[src/rtl/memory_types_pkg.sv]
// Shared types for the memory arbiter slice: RAM status codes, data word and
// arbiter FSM states.
package memory_types_pkg;

  localparam int WORD_W = 32;

  typedef enum logic [1:0] {
    FREE   = 2'd0,
    BUSY   = 2'd1,
    ACCESS = 2'd2,
    ERROR  = 2'd3
  } ramstate_t;

  typedef logic [WORD_W-1:0] word_t;

  typedef enum logic [1:0] {
    IDLE   = 2'd0,
    GNT_I  = 2'd1,
    GNT_DR = 2'd2,
    GNT_DW = 2'd3
  } arb_state_t;

endpackage

[src/rtl/mem_arbiter_if.sv]
// Requester and RAM side signals of the memory arbiter. The slave modport is
// the arbiter's view; master is the surrounding processor/RAM environment.
interface mem_arbiter_if #(
  parameter int ADDR_W = 32,
  parameter int DATA_W = 32
) ();
  import memory_types_pkg::*;

  logic              iREN;
  logic [ADDR_W-1:0] iaddr;
  logic [DATA_W-1:0] iload;
  logic              iwait;

  logic              dREN;
  logic              dWEN;
  logic [ADDR_W-1:0] daddr;
  logic [DATA_W-1:0] dstore;
  logic [DATA_W-1:0] dload;
  logic              dwait;

  logic              ramREN;
  logic              ramWEN;
  logic [ADDR_W-1:0] ramaddr;
  logic [DATA_W-1:0] ramstore;
  logic [DATA_W-1:0] ramload;
  ramstate_t         ramstate;
  logic              ram_err;

  modport slave (
    input  iREN, iaddr, dREN, dWEN, daddr, dstore, ramload, ramstate,
    output iload, iwait, dload, dwait, ramREN, ramWEN, ramaddr, ramstore, ram_err
  );

  modport master (
    output iREN, iaddr, dREN, dWEN, daddr, dstore, ramload, ramstate,
    input  iload, iwait, dload, dwait, ramREN, ramWEN, ramaddr, ramstore, ram_err
  );

endinterface

[src/rtl/mem_arbiter.sv]
// Single-port RAM arbiter between instruction fetch and data access. Data wins
// arbitration unless instruction fetch has been passed over MAX_DSTREAK times.
module mem_arbiter
  import memory_types_pkg::*;
#(
  parameter int ADDR_W      = 32,
  parameter int DATA_W      = 32,
  parameter int MAX_DSTREAK = 4
) (
  input logic           clk,
  input logic           n_rst,
  mem_arbiter_if.slave  bus
);

  localparam logic [3:0] MAX_S = 4'(MAX_DSTREAK);

  arb_state_t state;
  logic [3:0] streak;
  logic       err_q;
  logic       owner_en;
  logic       done;
  logic       err_now;

  // Owner's live enable; dropping it mid-grant aborts the transaction.
  always_comb begin
    // NOTE: every always_comb output gets a default first so no path can infer a latch.
    owner_en = 1'b0;
    case (state)
      GNT_I:   owner_en = bus.iREN;
      GNT_DR:  owner_en = bus.dREN;
      GNT_DW:  owner_en = bus.dWEN;
      default: owner_en = 1'b0;
    endcase
  end

  assign done    = owner_en && (bus.ramstate == ACCESS);
  assign err_now = (state != IDLE) && (bus.ramstate == ERROR);

  always_ff @(posedge clk or negedge n_rst) begin
    // NOTE: sequential state uses non-blocking assignments only, so every register samples pre-edge values.
    if (!n_rst) begin
      state  <= IDLE;
      streak <= '0;
      err_q  <= 1'b0;
    end else begin
      if (err_now) err_q <= 1'b1;

      case (state)
        IDLE: begin
          if (bus.iREN && streak == MAX_S) begin
            state  <= GNT_I;
            streak <= '0;
          end else if (bus.dWEN) begin
            state  <= GNT_DW;
            streak <= (streak == MAX_S) ? streak : streak + 4'd1;
          end else if (bus.dREN) begin
            state  <= GNT_DR;
            streak <= (streak == MAX_S) ? streak : streak + 4'd1;
          end else if (bus.iREN) begin
            state  <= GNT_I;
            streak <= '0;
          end
        end
        default: begin
          // Completion and abort both return through a single IDLE bubble.
          if (!owner_en || done) state <= IDLE;
        end
      endcase

      // Streak only counts while instruction fetch is actually waiting.
      if (!bus.iREN) streak <= '0;
    end
  end

  always_comb begin
    bus.ramREN   = 1'b0;
    bus.ramWEN   = 1'b0;
    bus.ramaddr  = {ADDR_W{1'b0}};
    bus.ramstore = {DATA_W{1'b0}};
    case (state)
      GNT_I: begin
        bus.ramREN  = bus.iREN;
        bus.ramaddr = bus.iaddr;
      end
      GNT_DR: begin
        bus.ramREN  = bus.dREN;
        bus.ramaddr = bus.daddr;
      end
      GNT_DW: begin
        bus.ramWEN   = bus.dWEN;
        bus.ramaddr  = bus.daddr;
        bus.ramstore = bus.dstore;
      end
      default: ;
    endcase
  end

  assign bus.iwait   = !((state == GNT_I) && done);
  assign bus.dwait   = !(((state == GNT_DR) || (state == GNT_DW)) && done);
  assign bus.iload   = bus.ramload;
  assign bus.dload   = bus.ramload;
  // Error is flagged in the very cycle it is first seen, then held.
  assign bus.ram_err = err_q || err_now;

endmodule

[src/flat_wrapper.sv]
// flat-port wrapper written by rule: the top's interface ports become plain ports
module mem_arbiter_flat import memory_types_pkg::*;
#(
  parameter int ADDR_W      = 32,
  parameter int DATA_W      = 32,
  parameter int MAX_DSTREAK = 4
)
  (clk, n_rst, bus_iREN, bus_iaddr, bus_dREN, bus_dWEN, bus_daddr, bus_dstore, bus_ramload, bus_ramstate, bus_iload, bus_iwait, bus_dload, bus_dwait, bus_ramREN, bus_ramWEN, bus_ramaddr, bus_ramstore, bus_ram_err);
  mem_arbiter_if #(.ADDR_W(ADDR_W), .DATA_W(DATA_W)) bus_i ();
  input logic clk;
  input logic n_rst;
  input wire logic [$bits(bus_i.iREN)-1:0] bus_iREN;
  input wire logic [$bits(bus_i.iaddr)-1:0] bus_iaddr;
  input wire logic [$bits(bus_i.dREN)-1:0] bus_dREN;
  input wire logic [$bits(bus_i.dWEN)-1:0] bus_dWEN;
  input wire logic [$bits(bus_i.daddr)-1:0] bus_daddr;
  input wire logic [$bits(bus_i.dstore)-1:0] bus_dstore;
  input wire logic [$bits(bus_i.ramload)-1:0] bus_ramload;
  input wire logic [$bits(bus_i.ramstate)-1:0] bus_ramstate;
  output wire logic [$bits(bus_i.iload)-1:0] bus_iload;
  output wire logic [$bits(bus_i.iwait)-1:0] bus_iwait;
  output wire logic [$bits(bus_i.dload)-1:0] bus_dload;
  output wire logic [$bits(bus_i.dwait)-1:0] bus_dwait;
  output wire logic [$bits(bus_i.ramREN)-1:0] bus_ramREN;
  output wire logic [$bits(bus_i.ramWEN)-1:0] bus_ramWEN;
  output wire logic [$bits(bus_i.ramaddr)-1:0] bus_ramaddr;
  output wire logic [$bits(bus_i.ramstore)-1:0] bus_ramstore;
  output wire logic [$bits(bus_i.ram_err)-1:0] bus_ram_err;
  assign bus_i.iREN = bus_iREN;
  assign bus_i.iaddr = bus_iaddr;
  assign bus_i.dREN = bus_dREN;
  assign bus_i.dWEN = bus_dWEN;
  assign bus_i.daddr = bus_daddr;
  assign bus_i.dstore = bus_dstore;
  assign bus_i.ramload = bus_ramload;
  assign bus_i.ramstate = bus_ramstate;
  assign bus_iload = bus_i.iload;
  assign bus_iwait = bus_i.iwait;
  assign bus_dload = bus_i.dload;
  assign bus_dwait = bus_i.dwait;
  assign bus_ramREN = bus_i.ramREN;
  assign bus_ramWEN = bus_i.ramWEN;
  assign bus_ramaddr = bus_i.ramaddr;
  assign bus_ramstore = bus_i.ramstore;
  assign bus_ram_err = bus_i.ram_err;
  mem_arbiter #(.ADDR_W(ADDR_W), .DATA_W(DATA_W), .MAX_DSTREAK(MAX_DSTREAK)) u_core (.clk(clk), .n_rst(n_rst), .bus(bus_i));
endmodule
[config.mk]
export PLATFORM = asap7
export DESIGN_NAME = mem_arbiter_flat
export DESIGN_NICKNAME = d
export VERILOG_FILES = /design/src/rtl/memory_types_pkg.sv /design/src/rtl/mem_arbiter_if.sv /design/src/rtl/mem_arbiter.sv /design/src/flat_wrapper.sv
export SDC_FILE = /design/constraint.sdc
export NUM_CORES = 1
export LEC_CHECK = 0
export ABC_AREA = 0
export ABC_CLOCK_PERIOD_IN_PS = 170
export BUFFER_PORTS_ARGS = -buffer_cell BUFx4_ASAP7_75t_R
export CAP_MARGIN = 10
export CORE_MARGIN = 1
export CORE_UTILIZATION = 31
export CORNER = BC
export CTS_BUF_LIST = BUFx8_ASAP7_75t_R
export CTS_CLUSTER_SIZE = 16
export DETAILED_ROUTE_END_ITERATION = 12
export PLACE_DENSITY = 0.84
export SLEW_MARGIN = 10
export SYNTH_ARGS = -nofsm -noshare
export SYNTH_HDL_FRONTEND = slang
export SYNTH_SLANG_ARGS = --single-unit
export TNS_END_PERCENT = 5
[constraint.sdc]
# times in ps, capacitances in fF
create_clock -name clk -period 170 [get_ports clk]
set_input_delay 17 -clock clk [delete_from_list [all_inputs] [get_ports clk]]
set_output_delay 17 -clock clk [all_outputs]
set_load 2 [all_outputs]
[Word level (Yosys, flattened, before mapping)]
Index checks and enable logic that the tools add are counted.
Cells by class
  $add $sub $neg: 1
  equality and inequality tests: 8
  multiplexer cells: 17
  reduce and logical (&&, ||, !) cells: 16
Operator list (count)
  case mux 32 bit (2 select lines): 1
  2-to-1 mux 32 bit: 1
  2-to-1 mux 4 bit: 6
  2-to-1 mux 2 bit: 6
  == test 2 bit, second input constant: 4
  logical AND 1 bit: 5
  != test 5 x 4 -> 1 bit, second input constant: 1
  adder 4 x 1 -> 4 bit, second input constant: 1
  == test 4 x 3 -> 1 bit, second input constant: 1
  nonzero test 2 bit: 2
  zero test 1 bit: 3
  logical OR 1 bit: 3
  case mux 1 bit (3 select lines): 1
  == test 2 x 1 -> 1 bit, second input constant: 1
  zero test 2 bit: 1
  != test 2 x 1 -> 1 bit, second input constant: 1
  case mux 1 bit (2 select lines): 1
  AND reduction 2 bit: 1
  OR reduction 2 bit: 1
  2-to-1 mux 1 bit: 1
Storage, ports and cells
  flip-flop bits (word level): 7
  bits of input ports: 135
  output and inout port bits: 133
  logic and storage cells: 45

[Longest topological paths before layout]
Gate-level depths: netlist of the first run.
  depth in word-level cells: 7
  gate-level depth with buffers: 5
  depth with buffers taken out: 4

[Least setup slack after synthesis of the first run]
Ideal clock, no wire load.
  path type: reg-to-reg
  from: register u_core.streak[0]
  to: register u_core.streak[0]
  library setup time: 14.6 ps
  arrival time: 126.4 ps
  data required time: 155.4 ps
  path slack: 29.0 ps
  cell stages (with the launch flop): 5
  buffers on the path: 0
  clock period less this slack: 141.0 ps
  cell sequence: DFFASRHQNx1 NAND2x1 OA31x2 AND4x1 OA21x2
On the way
  word-level cells in the longest chain between the ends: 7
  elaborated cells on any way between the ends: 9
  classes of those cells: 1 x add/sub; 1 x eq/ne; 6 x mux; 1 x reduce/logical
RTL lines
  from (decl): line mem_arbiter.sv:18  | logic [3:0] streak;
  from (signal assigned): line mem_arbiter.sv:55  | streak <= (streak == MAX_S) ? streak : streak + 4'd1;
  from (signal assigned): line mem_arbiter.sv:58  | streak <= (streak == MAX_S) ? streak : streak + 4'd1;
  adder 4 x 1 -> 4 bit / == test 4 x 3 -> 1 bit (equally long branches): line mem_arbiter.sv:55, mem_arbiter.sv:58, mem_arbiter.sv:50
  2-to-1 mux 4 bit: line mem_arbiter.sv:55, mem_arbiter.sv:58
  2-to-1 mux 4 bit: line mem_arbiter.sv:56  | end else if (bus.dREN) begin
  2-to-1 mux 4 bit: line mem_arbiter.sv:53  | end else if (bus.dWEN) begin
  2-to-1 mux 4 bit *: line mem_arbiter.sv:50  | if (bus.iREN && streak == MAX_S) begin
  2-to-1 mux 4 bit *: line mem_arbiter.sv:48  | case (state)
  2-to-1 mux 4 bit *: line mem_arbiter.sv:71  | if (!bus.iREN) streak <= '0;
Every way passes the cells marked *; elsewhere a longest branch is shown, timed or not. The select of a mux whose other input is x is not followed.
A chain may end at the register's enable or synchronous reset.

[Worst setup path in the final report of the first run]
  from: register u_core.state[1]
  to: output bus_dwait
On the way
  word-level cells in the longest chain between the ends: 5
  elaborated cells on any way between the ends: 8
  classes of those cells: 3 x eq/ne; 1 x mux; 4 x reduce/logical
RTL lines
  from (decl): line mem_arbiter.sv:17  | arb_state_t state;
  from (signal assigned): line mem_arbiter.sv:42  | state <= IDLE;
  from (signal assigned): line mem_arbiter.sv:51  | state <= GNT_I;
  from (signal assigned): line mem_arbiter.sv:54  | state <= GNT_DW;
  == test 2 bit / == test 2 x 1 -> 1 bit (equally long branches): line mem_arbiter.sv:28, mem_arbiter.sv:99
  case mux 1 bit (3 select lines): line mem_arbiter.sv:28  | case (state)
  logical AND 1 bit: line mem_arbiter.sv:36  | assign done = owner_en && (bus.ramstate == ACCESS);
  logical AND 1 bit *: line mem_arbiter.sv:99  | assign bus.dwait = !(((state == GNT_DR) || (state == GNT_DW)) && done);
  zero test 1 bit *: line mem_arbiter.sv:99
  to (decl): line flat_wrapper.sv:23  | output wire logic [$bits(bus_i.dwait)-1:0] bus_dwait;
Every way passes the cells marked *; elsewhere a longest branch is shown, timed or not.

==> results of run 1 <==
-- how the worst min path moves through the flow --
stage / from / end
3_5_place_dp: n_rst / u_core.streak[2]
3_3_place_gp: n_rst / u_core.streak[2]
5_1_grt: bus_iREN / u_core.streak[0]
4_1_cts: bus_iREN / u_core.streak[0]
6_report: bus_iREN / u_core.streak[0]
2_1_floorplan: n_rst / u_core.err_q
-- cells in the final DEF (no fill, tap or decap), drive strengths merged, types with 2 or more instances in the layout --
cell type	n
DFFASRHQN	7
AND4	2
OA21	3
OR3	2
AND3	4
AND2	41
NAND2	3
OR2	2
AO21	7
AOI21	2
BUF	190
INV	10
AO22	32
TIEHI	7
-- Yosys cell counts (2+ instances only) --
cell,count
AOI21x1,2
INVx1,7
AND4x1,2
OA21x2,3
AO21x1,4
AO22x2,3
AO22x1,29
INVx3,2
BUFx3,3
AO21x2,3
AND3x1,3
AND2x4,4
BUFx2,70
NAND2x1,2
AND2x2,34
OR2x2,2
OR3x1,2
BUFx6f,2
DFFASRHQNx1,7
-- cell type report --
class | instances | area, um^2 | area share [%]
clock buffer | 3 | 0.525 | 1.40
clock inverter | 1 | 0.0437 | 0.116
inverter | 9 | 0.510 | 1.36
multi-input combinational | 106 | 12.3 | 32.8
sequential | 7 | 2.65 | 7.06
tap | 58 | 1.69 | 4.50
tie | 7 | 0.306 | 0.815
timing repair buffer | 187 | 19.5 | 52.0
-- per-stage QoR --
step | setup TNS, ps | area (um^2) | setup slack, ps | hold slack, ps | cells
5_1_grt | -763 | 37.6 | -16.3 | 8.36 | 378
3_3_place_gp | 0 | 35.1 | 12.0 | 20.8 | 363
4_1_cts | -484 | 37.3 | -12.0 | 7.75 | 378
2_1_floorplan | 0 | 20.7 | 29.0 | 0.0965 | 201
3_5_place_dp | 0 | 35.1 | 9.92 | 21.1 | 363
6_report | -561 | 37.6 | -12.8 | 8.23 | 378
-- kinds of logic after synthesis --
logic type,share of synthesized area (%)
XOR/XNOR,1.71
buffers and inverters,29.9
other,0.214
flip-flops,13.0
AO/OA/AOI/OAI,30.0
AND/OR/NAND/NOR,25.2
-- what timing repair did --
action / 4_1_cts / 5_1_grt
hold buffers: 2 / 0
gates cloned: 3 / 0
setup buffers: 7 / 0
pin swaps: 18 / 3
resized for setup: 30 / 12
setup endpoints to repair: 68 / 69
endpoints found under the hold margin: 7 / 0
-- critical path, cell delays in order (launching register included) --
cell	delay (ps)
DFFASRHQNx1	41
BUFx6f	19
AND2x4	15
AO21x1	14
AOI21x1	8
OR3x1	21
BUFx4f	14
-- sequential cells by signal, indices dropped and copies added (netlist names) --
name           count
u_core.err_q       1
u_core.streak      4
u_core.state       2
-- power by group through the flow --
stage,clock [W],combinational (W),sequential [W]
global placement,0,0.00101,0.0000844
floorplan,0,0.000604,0.0000867
finish,0.000108,0.00116,0.0000843
detailed placement,0,0.00101,0.0000850
CTS,0.000108,0.00114,0.0000843
global route,0.000111,0.00120,0.0000852
-- layer usage --
metal,share of wire (%),track usage [%],up-vias
M7,0,0,-
M3,36,14.4,225
M1,-,-,837
M2,34,16.9,1026
M4,16,4.79,132
M6,2.0,2.14,0
M5,11,4.27,43
==> metrics.txt, run 1 <==
Worst EP required=153 ps; Port-buffer cells=171; hpwl dp=624 um; Routed WL per cell=2.00 um; register area share after synthesis=13.0%; grt ovf=0; Initial DRC Count=31; top cells by area, synth=BUFx2 25%, AO22x1 19%, AND2x2 15%, DFFASRHQNx1 13%, AND2x4 2.9%; Synth Instances=about 200; residual DRC count=0; Final Power=0.00135 W; Final Setup Violations=68; vias=2,263; Critical Path AT=166 ps; post-synth top area share=25.0%; unrepaired setup endpoints after global routing=true; worst slew pin tran=about 37 ps; Setup crit end kind=output port; clock sink count=7; FF-to-FF End=u_core.streak[3]; Starting Density=32.4%; min cycle time layout=183 ps; switching share of power=37.0%; I/O pins=about 270; Critical Path Source Type=flop; M4 Wirelength=between 100 and 150 um; Filler Cell Count=between 300 and 400; final wirelength=755 um; maximum clock insertion buffer count=2; final RePlAce weighted congestion=~0.56; die width=10.1 um; CP Capture Point=bus_dwait; final-stage net count=456; Inserted Clock Buffers=3; Worst R2R Start=u_core.state[0]; Fmax achieved=5.47 GHz; async set-reset flop share out of synthesis=100%; WL M3=273 um; mapped cell area=20.4 um^2; Fin. Hold Viols=0; area of the die=102 um^2; CTS H-tree depth=1; Int Pwr=0.000852 W; largest fanout on the critical path=8; clk_skew=between 0.6 and 0.7 ps; num rows=29; outcome=finished, violations left; Antenna Cells=0; Core Area=63.0 um^2; clk slew on worst S/H paths=8 ps; Clock Power Share=8.0%; first-pass GRT wire length=1100 um; Critical path origin=u_core.state[1]; vias in the first global route=2,239; flip-flop and latch count after synthesis=7; Final WS setup=-12.8 ps; Post-DRT Antenna Nets=0; Clock Latency Late Sink=31 ps; sw power=0.000500 W; syn_area_per_cell=0.105 um^2; vias per cell=5.99; largest net degree at the start of global routing=27; Pleak=around 26 nW; Netlist cell types=30; max_cap viols=0; router iterations before antenna repair=2; CTS tree=done; Max-slew headroom=88.4%; share of layout cells above drive strength 1=81.3%; area grow syn2layout=83.8%; Synthesis Warnings=1; die height=10.1 um; Hold WC Path Type=in -> reg; Power Density=36,000 nW/um^2; Tot GR Track Use=8.39%; max-slew violation count=0; Synth Flop Type=DFFASRHQNx1; violated checks=setup timing; WS Path Type=reg -> out; Logic pwr share=85.7%; IR drop worst, VDD=6.71 mV; clk root buf=BUFx8; WL M2=258 um; R2R depth=6; Seq pwr share=under 10%; Final Core Density=59.6%; R2R Setup Slk=4 ps; post-route clock period utilization=108%; dominant cell type by area after synthesis=BUFx2; WHS Path Cells=2
(Power assumes the default switching activity.)
==> inputs of run 2 (changes only) <==
--- a/config.mk
+++ b/config.mk
@@ -16,5 +16,6 @@
 export CTS_CLUSTER_SIZE = 16
 export DETAILED_ROUTE_END_ITERATION = 12
-export PLACE_DENSITY = 0.84
+export PLACE_DENSITY = 0.92
+export SETUP_SLACK_MARGIN = 10.0
 export SLEW_MARGIN = 10
 export SYNTH_ARGS = -nofsm -noshare
==> constraint.sdc (replaced) <==
# times in ps, capacitances in fF
create_clock -name clk -period 170 [get_ports clk]
set_input_delay 34 -clock clk [delete_from_list [all_inputs] [get_ports clk]]
set_output_delay 34 -clock clk [all_outputs]
set_load 2 [all_outputs]
==> metrics.txt, run 2 (synthesis gave the netlist of run 1 again) <==
outcome=finished, violations left; violated checks=setup timing; Starting Density=32.4% (unchanged); unrepaired setup endpoints after global routing=true; Seq pwr share=6.5% (+0.3 points); Top reg by flops=u_core.streak; min cycle time layout=199 ps (+16.4 ps); first-pass GRT wire length=1140 um (+3.6%); Placed Cells incl. Taps=364 (+0.28%); FF-to-FF End=u_core.streak[3]; fin area=36.5 um^2 (-2.8%); I/O pins=268 (unchanged); Initial DRC Count=17 (-45%); share of layout cells above drive strength 1=79.2% (-2.1 points); Post-DRT Antenna Nets=0 (unchanged); residual DRC count=0 (unchanged); Port-buffer cells=171 (unchanged); WL M3=309 um (+13%); Top Registers=u_core.streak (4), u_core.state (2), u_core.err_q (1); max reg flops=4 (unchanged); WS Path Type=reg -> out; CP Capture Point=bus_dwait; clk root buf=BUFx8; Final WS setup=-29.2 ps (-16.4 ps); largest net degree at the start of global routing=34 (+26%); Int Pwr=0.000797 W (-6.5%); post-cts hold buffer count=0 (-2); max_cap viols=0 (unchanged); Inserted Clock Buffers=3 (unchanged); IR drop worst, VDD=7.46 mV (+11%); Critical path origin=u_core.state[1]; Core Area=63.0 um^2 (unchanged); CTS H-tree depth=1 (unchanged); vias in the first global route=2,180 (-2.6%); M4 Wirelength=121 um (-0.82%); num rows=29 (unchanged); final-stage net count=448 (-1.8%); Critical Path Source Type=flop; switching share of power=37.2% (+0.21 points); Worst R2R Start=u_core.state[1]; Antenna Cells=0 (unchanged); sw power=0.000472 W (-5.6%); final RePlAce weighted congestion=0.519 (-7.2%); maximum clock insertion buffer count=2 (unchanged); Routed WL per cell=2.12 um (+6.0%); Final Setup Violations=69 (+1.5%); router iterations before antenna repair=2 (unchanged); largest fanout on the critical path=7 (-1); final wirelength=783 um (+3.7%); grt ovf=0 (unchanged); Max-slew headroom=88.9% (+0.54 points); area of the die=102 um^2 (unchanged); worst slew pin tran=35.4 ps (-1.72 ps); Critical Path AT=165 ps (about the same); die width=10.1 um (unchanged); vias=2,217 (-2.0%); Worst EP required=136 ps (-17 ps); most frequent cells in the layout=162 x BUFx4, 33 x AND2x2, 24 x AO22x1; vias per cell=5.99 (about the same); clock sink count=7 (unchanged); Clock Power Share=8.4% (+0.4 points); commonest non-fill, non-tap cell in the layout=BUFx4; hpwl dp=674 um (+8.0%); die height=10.1 um (unchanged); Hold WC Path Type=in -> async; R2R Setup Slk=5 ps (about the same); Logic pwr share=85.1% (-0.6 points); R2R depth=6 (unchanged); Fmax achieved=5.02 GHz (-8.2%); Setup crit end kind=output port; Power Density=34,700 nW/um^2 (-3.5%); Tot GR Track Use=8.82% (+0.42 points); clk_skew=0.530 ps (-0.113 ps); placed cell areas=35.2 um^2 (+0.25%); max-slew violation count=0 (unchanged); WL M2=261 um (+1.2%); Pleak=24.9 nW (-4.4%); area grow syn2layout=78.6%; CTS tree=done; post-route clock period utilization=117% (+9.7 points); Clock Latency Late Sink=31 ps (about the same); Layout Cells excl Fill=370 (-2.1%); clk slew on worst S/H paths=7 ps (about the same); Fin. Hold Viols=0 (unchanged)
run 2: worst min path at each step:
| stage | endpoint | startpoint | slack, ps |
|---|---|---|---|
| 2_1_floorplan | u_core.err_q | n_rst | 17 |
| 6_report | u_core.streak[1] | n_rst | 2 |
| 3_5_place_dp | u_core.err_q | n_rst | 38 |
| 4_1_cts | u_core.streak[1] | n_rst | 2 |
| 3_3_place_gp | u_core.err_q | n_rst | 38 |
| 5_1_grt | u_core.err_q | n_rst | 2 |
run 2: worst max-delay path: stages, from the launching register on:
cell and delay (ps):
DFFASRHQNx1 41, BUFx6f 19, AND2x4 15, AO21x1 14
AOI21x1 8, OR3x1 21, BUFx4f 15
run 2: cell type report:
cell class | instances | area [um^2]
clock inverter | 1 | 0.0437
fill | 316 | 26.5
inverter | 9 | 0.481
timing repair buffer | 181 | 18.9
multi-input combinational | 104 | 11.9
tap | 58 | 1.69
sequential | 7 | 2.65
tie | 7 | 0.306
clock buffer | 3 | 0.525
run 2: through the flow:
step	worst slack [ps]	hold WS [ps]	util, %	total power (W)	TNS (ps)
after floorplan	15.0	17.1	-	0.000691	0
after global placement	1.29	37.8	55.8	0.00109	0
after detailed placement	-0.631	37.8	55.8	0.00110	-0.631
after CTS	-29.2	2.00	57.6	0.00126	-1553
after global routing	-33.8	1.55	57.9	0.00131	-1915
final	-29.2	1.98	57.9	0.00127	-1652
run 2: routing by layer:
layer  vias up  track usage (%)  share of wire, %
M4         148             4.50                15
M7           -                0                 0
M6           0             1.68               1.4
M1         819                -                 -
M5          43             4.78                10
M3         207             15.2                39
M2        1000             18.1                33
run 2: power by group through the flow:
| stage | clock network (W) | logic [W] | registers (W) |
|---|---|---|---|
| final | 0.000107 | 0.00108 | 0.0000830 |
| after global routing | 0.000111 | 0.00112 | 0.0000833 |
| after CTS | 0.000107 | 0.00107 | 0.0000829 |
| after detailed placement | 0 | 0.00102 | 0.0000838 |
| after global placement | 0 | 0.00101 | 0.0000834 |
| after floorplan | 0 | 0.000604 | 0.0000867 |
run 2: timing repair:
item / CTS / global route
resized for setup: 15 / 8
pin swaps: 10 / 3
cloned: 1 / 0
setup buffers: 1 / 0
endpoints found under the setup margin: 70 / 71
==> inputs of run 3 (changes only) <==
Settings changed: ABC_CLOCK_PERIOD_IN_PS 170 to 239, CORE_UTILIZATION 31 to 33, PLACE_DENSITY 0.92 to 0.95, SLEW_MARGIN 10 to 15.
Clock period 170 ps to 239 ps, I/O delays scaled along.
==> metrics.txt, run 3 (synthesis gave the netlist of run 1 again) <==
min cycle time layout=221 ps; share of layout cells above drive strength 1=77.2% (-2.0 points); Top reg by flops=u_core.streak; router iterations before antenna repair=3 (+1); Antenna Cells=0 (unchanged); WS Path Type=reg -> out; commonest non-fill, non-tap cell in the layout=BUFx4; residual DRC count=0 (unchanged); Critical Path AT=174 ps (+8 ps); num rows=28 (-3.4%); hold_ws=15.3 ps (+13.3 ps); post-cts hold buffer count=0 (unchanged); Inserted Clock Buffers=3 (unchanged); Clock Latency Late Sink=32 ps (about the same); CTS H-tree depth=1 (unchanged); maximum clock insertion buffer count=2 (unchanged); largest fanout on the critical path=32 (+25); Max-slew headroom=85.6% (-3.4 points); final wirelength=747 um (-4.6%); vias in the first global route=2,117 (-2.9%); Critical Path Source Type=flop; Setup TNS=0 ps (+1652 ps); Tot GR Track Use=8.87% (+0.051 points); grt ovf=0 (unchanged); Top Registers=u_core.streak (4), u_core.state (2), u_core.err_q (1); hpwl dp=648 um (-3.9%); most frequent cells in the layout=171 x BUFx4, 34 x AND2x2, 29 x AO22x1; final-stage net count=443 (-1.1%); clock sink count=7 (unchanged); area grow syn2layout=73.2%; Final Setup Violations=0 (-100%); Layout Cells excl Fill=363 (-1.9%); Placed Cells incl. Taps=356 (-2.2%); IR drop worst, VDD=5.73 mV (-23%); Setup WS pre-CTS=35.2 ps (+35.8 ps); Routed WL per cell=2.06 um (-2.8%); Worst EP required=191 ps (+55 ps); vias per cell=5.91 (-1.3%); R2R depth=6 (unchanged); CTS tree=done; Pleak=23.5 nW (-5.4%); Fin. Hold Viols=0 (unchanged); max reg flops=4 (unchanged); vias=2,146 (-3.2%); worst slew pin tran=46.2 ps (+10.8 ps); max_cap viols=0 (unchanged); first-pass GRT wire length=1110 um (-2.7%); max-slew violation count=0 (unchanged); clk slew on worst S/H paths=8 ps (about the same); clk_skew=0.976 ps (+0.446 ps); Starting Density=34.5% (+2.1 points); final RePlAce weighted congestion=0.587 (+13%); Fmax achieved=4.52 GHz; M4 Wirelength=140 um (+16%); I/O pins=268 (unchanged); die width=9.87 um (-2.5%); WL M2=254 um (-2.7%); Port-buffer cells=171 (unchanged); post-route clock period utilization=92.7%; Setup crit end kind=output port; area of the die=97.4 um^2 (-4.9%); clk root buf=BUFx8; Initial DRC Count=71 (+54); Power Density=23,900 nW/um^2 (-31%); outcome=finished, final reports clean; die height=9.87 um (-2.5%); Hold WC Path Type=in -> async; Core Area=59.2 um^2 (-6.0%); unrepaired setup endpoints after global routing=false; largest net degree at the start of global routing=34 (unchanged); Final WS setup=17.5 ps (+46.8 ps); Post-DRT Antenna Nets=0 (unchanged); WL M3=260 um (-16%)
-- run 3: cell types whose count changed in the layout (fill, tap and decap cells not counted), sizes merged --
cell,before,now
NOR2,1,2
BUF,184,179
AND2,39,38
-- run 3: where the power goes --
part           switching [W]  internal (W)
registers          0.0000137     0.0000510
logic               0.000288      0.000418
clock network      0.0000193     0.0000574
-- run 3: through the flow --
stage	area (um^2)	util, %	total power, W
2_1_floorplan	20.7	-	0.000491
3_3_place_gp	34.4	58.1	0.000747
3_5_place_dp	34.4	58.1	0.000753
4_1_cts	35.0	59.1	0.000832
5_1_grt	35.4	59.8	0.000879
6_report	35.4	59.8	0.000848
-- run 3: final timing paths --
kind | startpoint | to | slack (ps)
max | u_core.state[1] | bus_ramaddr[28] | 18
min | n_rst | u_core.err_q | 15
max reg2reg | u_core.state[0] | u_core.streak[3] | 64
min reg2reg | u_core.err_q | u_core.err_q | 47
max in group asynchronous | n_rst | u_core.state[0] | 213
min in group clk | bus_iREN | u_core.streak[0] | 38
-- run 3: repair_timing --
action	4_1_cts	5_1_grt
pin swaps	0	1
cloned	0	1
setup buffers	0	2
resized for setup	0	1
endpoints found under the setup margin	33	66
-- run 3: layout make-up --
class / instances / area [um^2]
Clock buffer: 3 / 0.525
Tie cell: 7 / 0.306
Fill cell: 294 / 23.8
Tap cell: 56 / 1.63
Timing Repair Buffer: 176 / 18.0
Sequential cell: 7 / 2.65
Inverter: 9 / 0.452
Clock inverter: 1 / 0.0437
Multi-Input combinational cell: 104 / 11.8
-- run 3: routing by layer --
metal	part of all wire, %	track usage, %	vias to the layer above
M1	-	-	810
M2	34	18.2	958
M3	35	14.3	218
M4	19	6.04	121
M5	10	4.78	37
M6	1.6	1.54	2
M7	0	0	-
-- run 3: critical path, cell delays in order (launching register included) --
cell	delay (ps)
DFFASRHQNx1	41
BUFx6f	18
INVx3	7
BUFx3	25
AO22x1	26
BUFx4	20
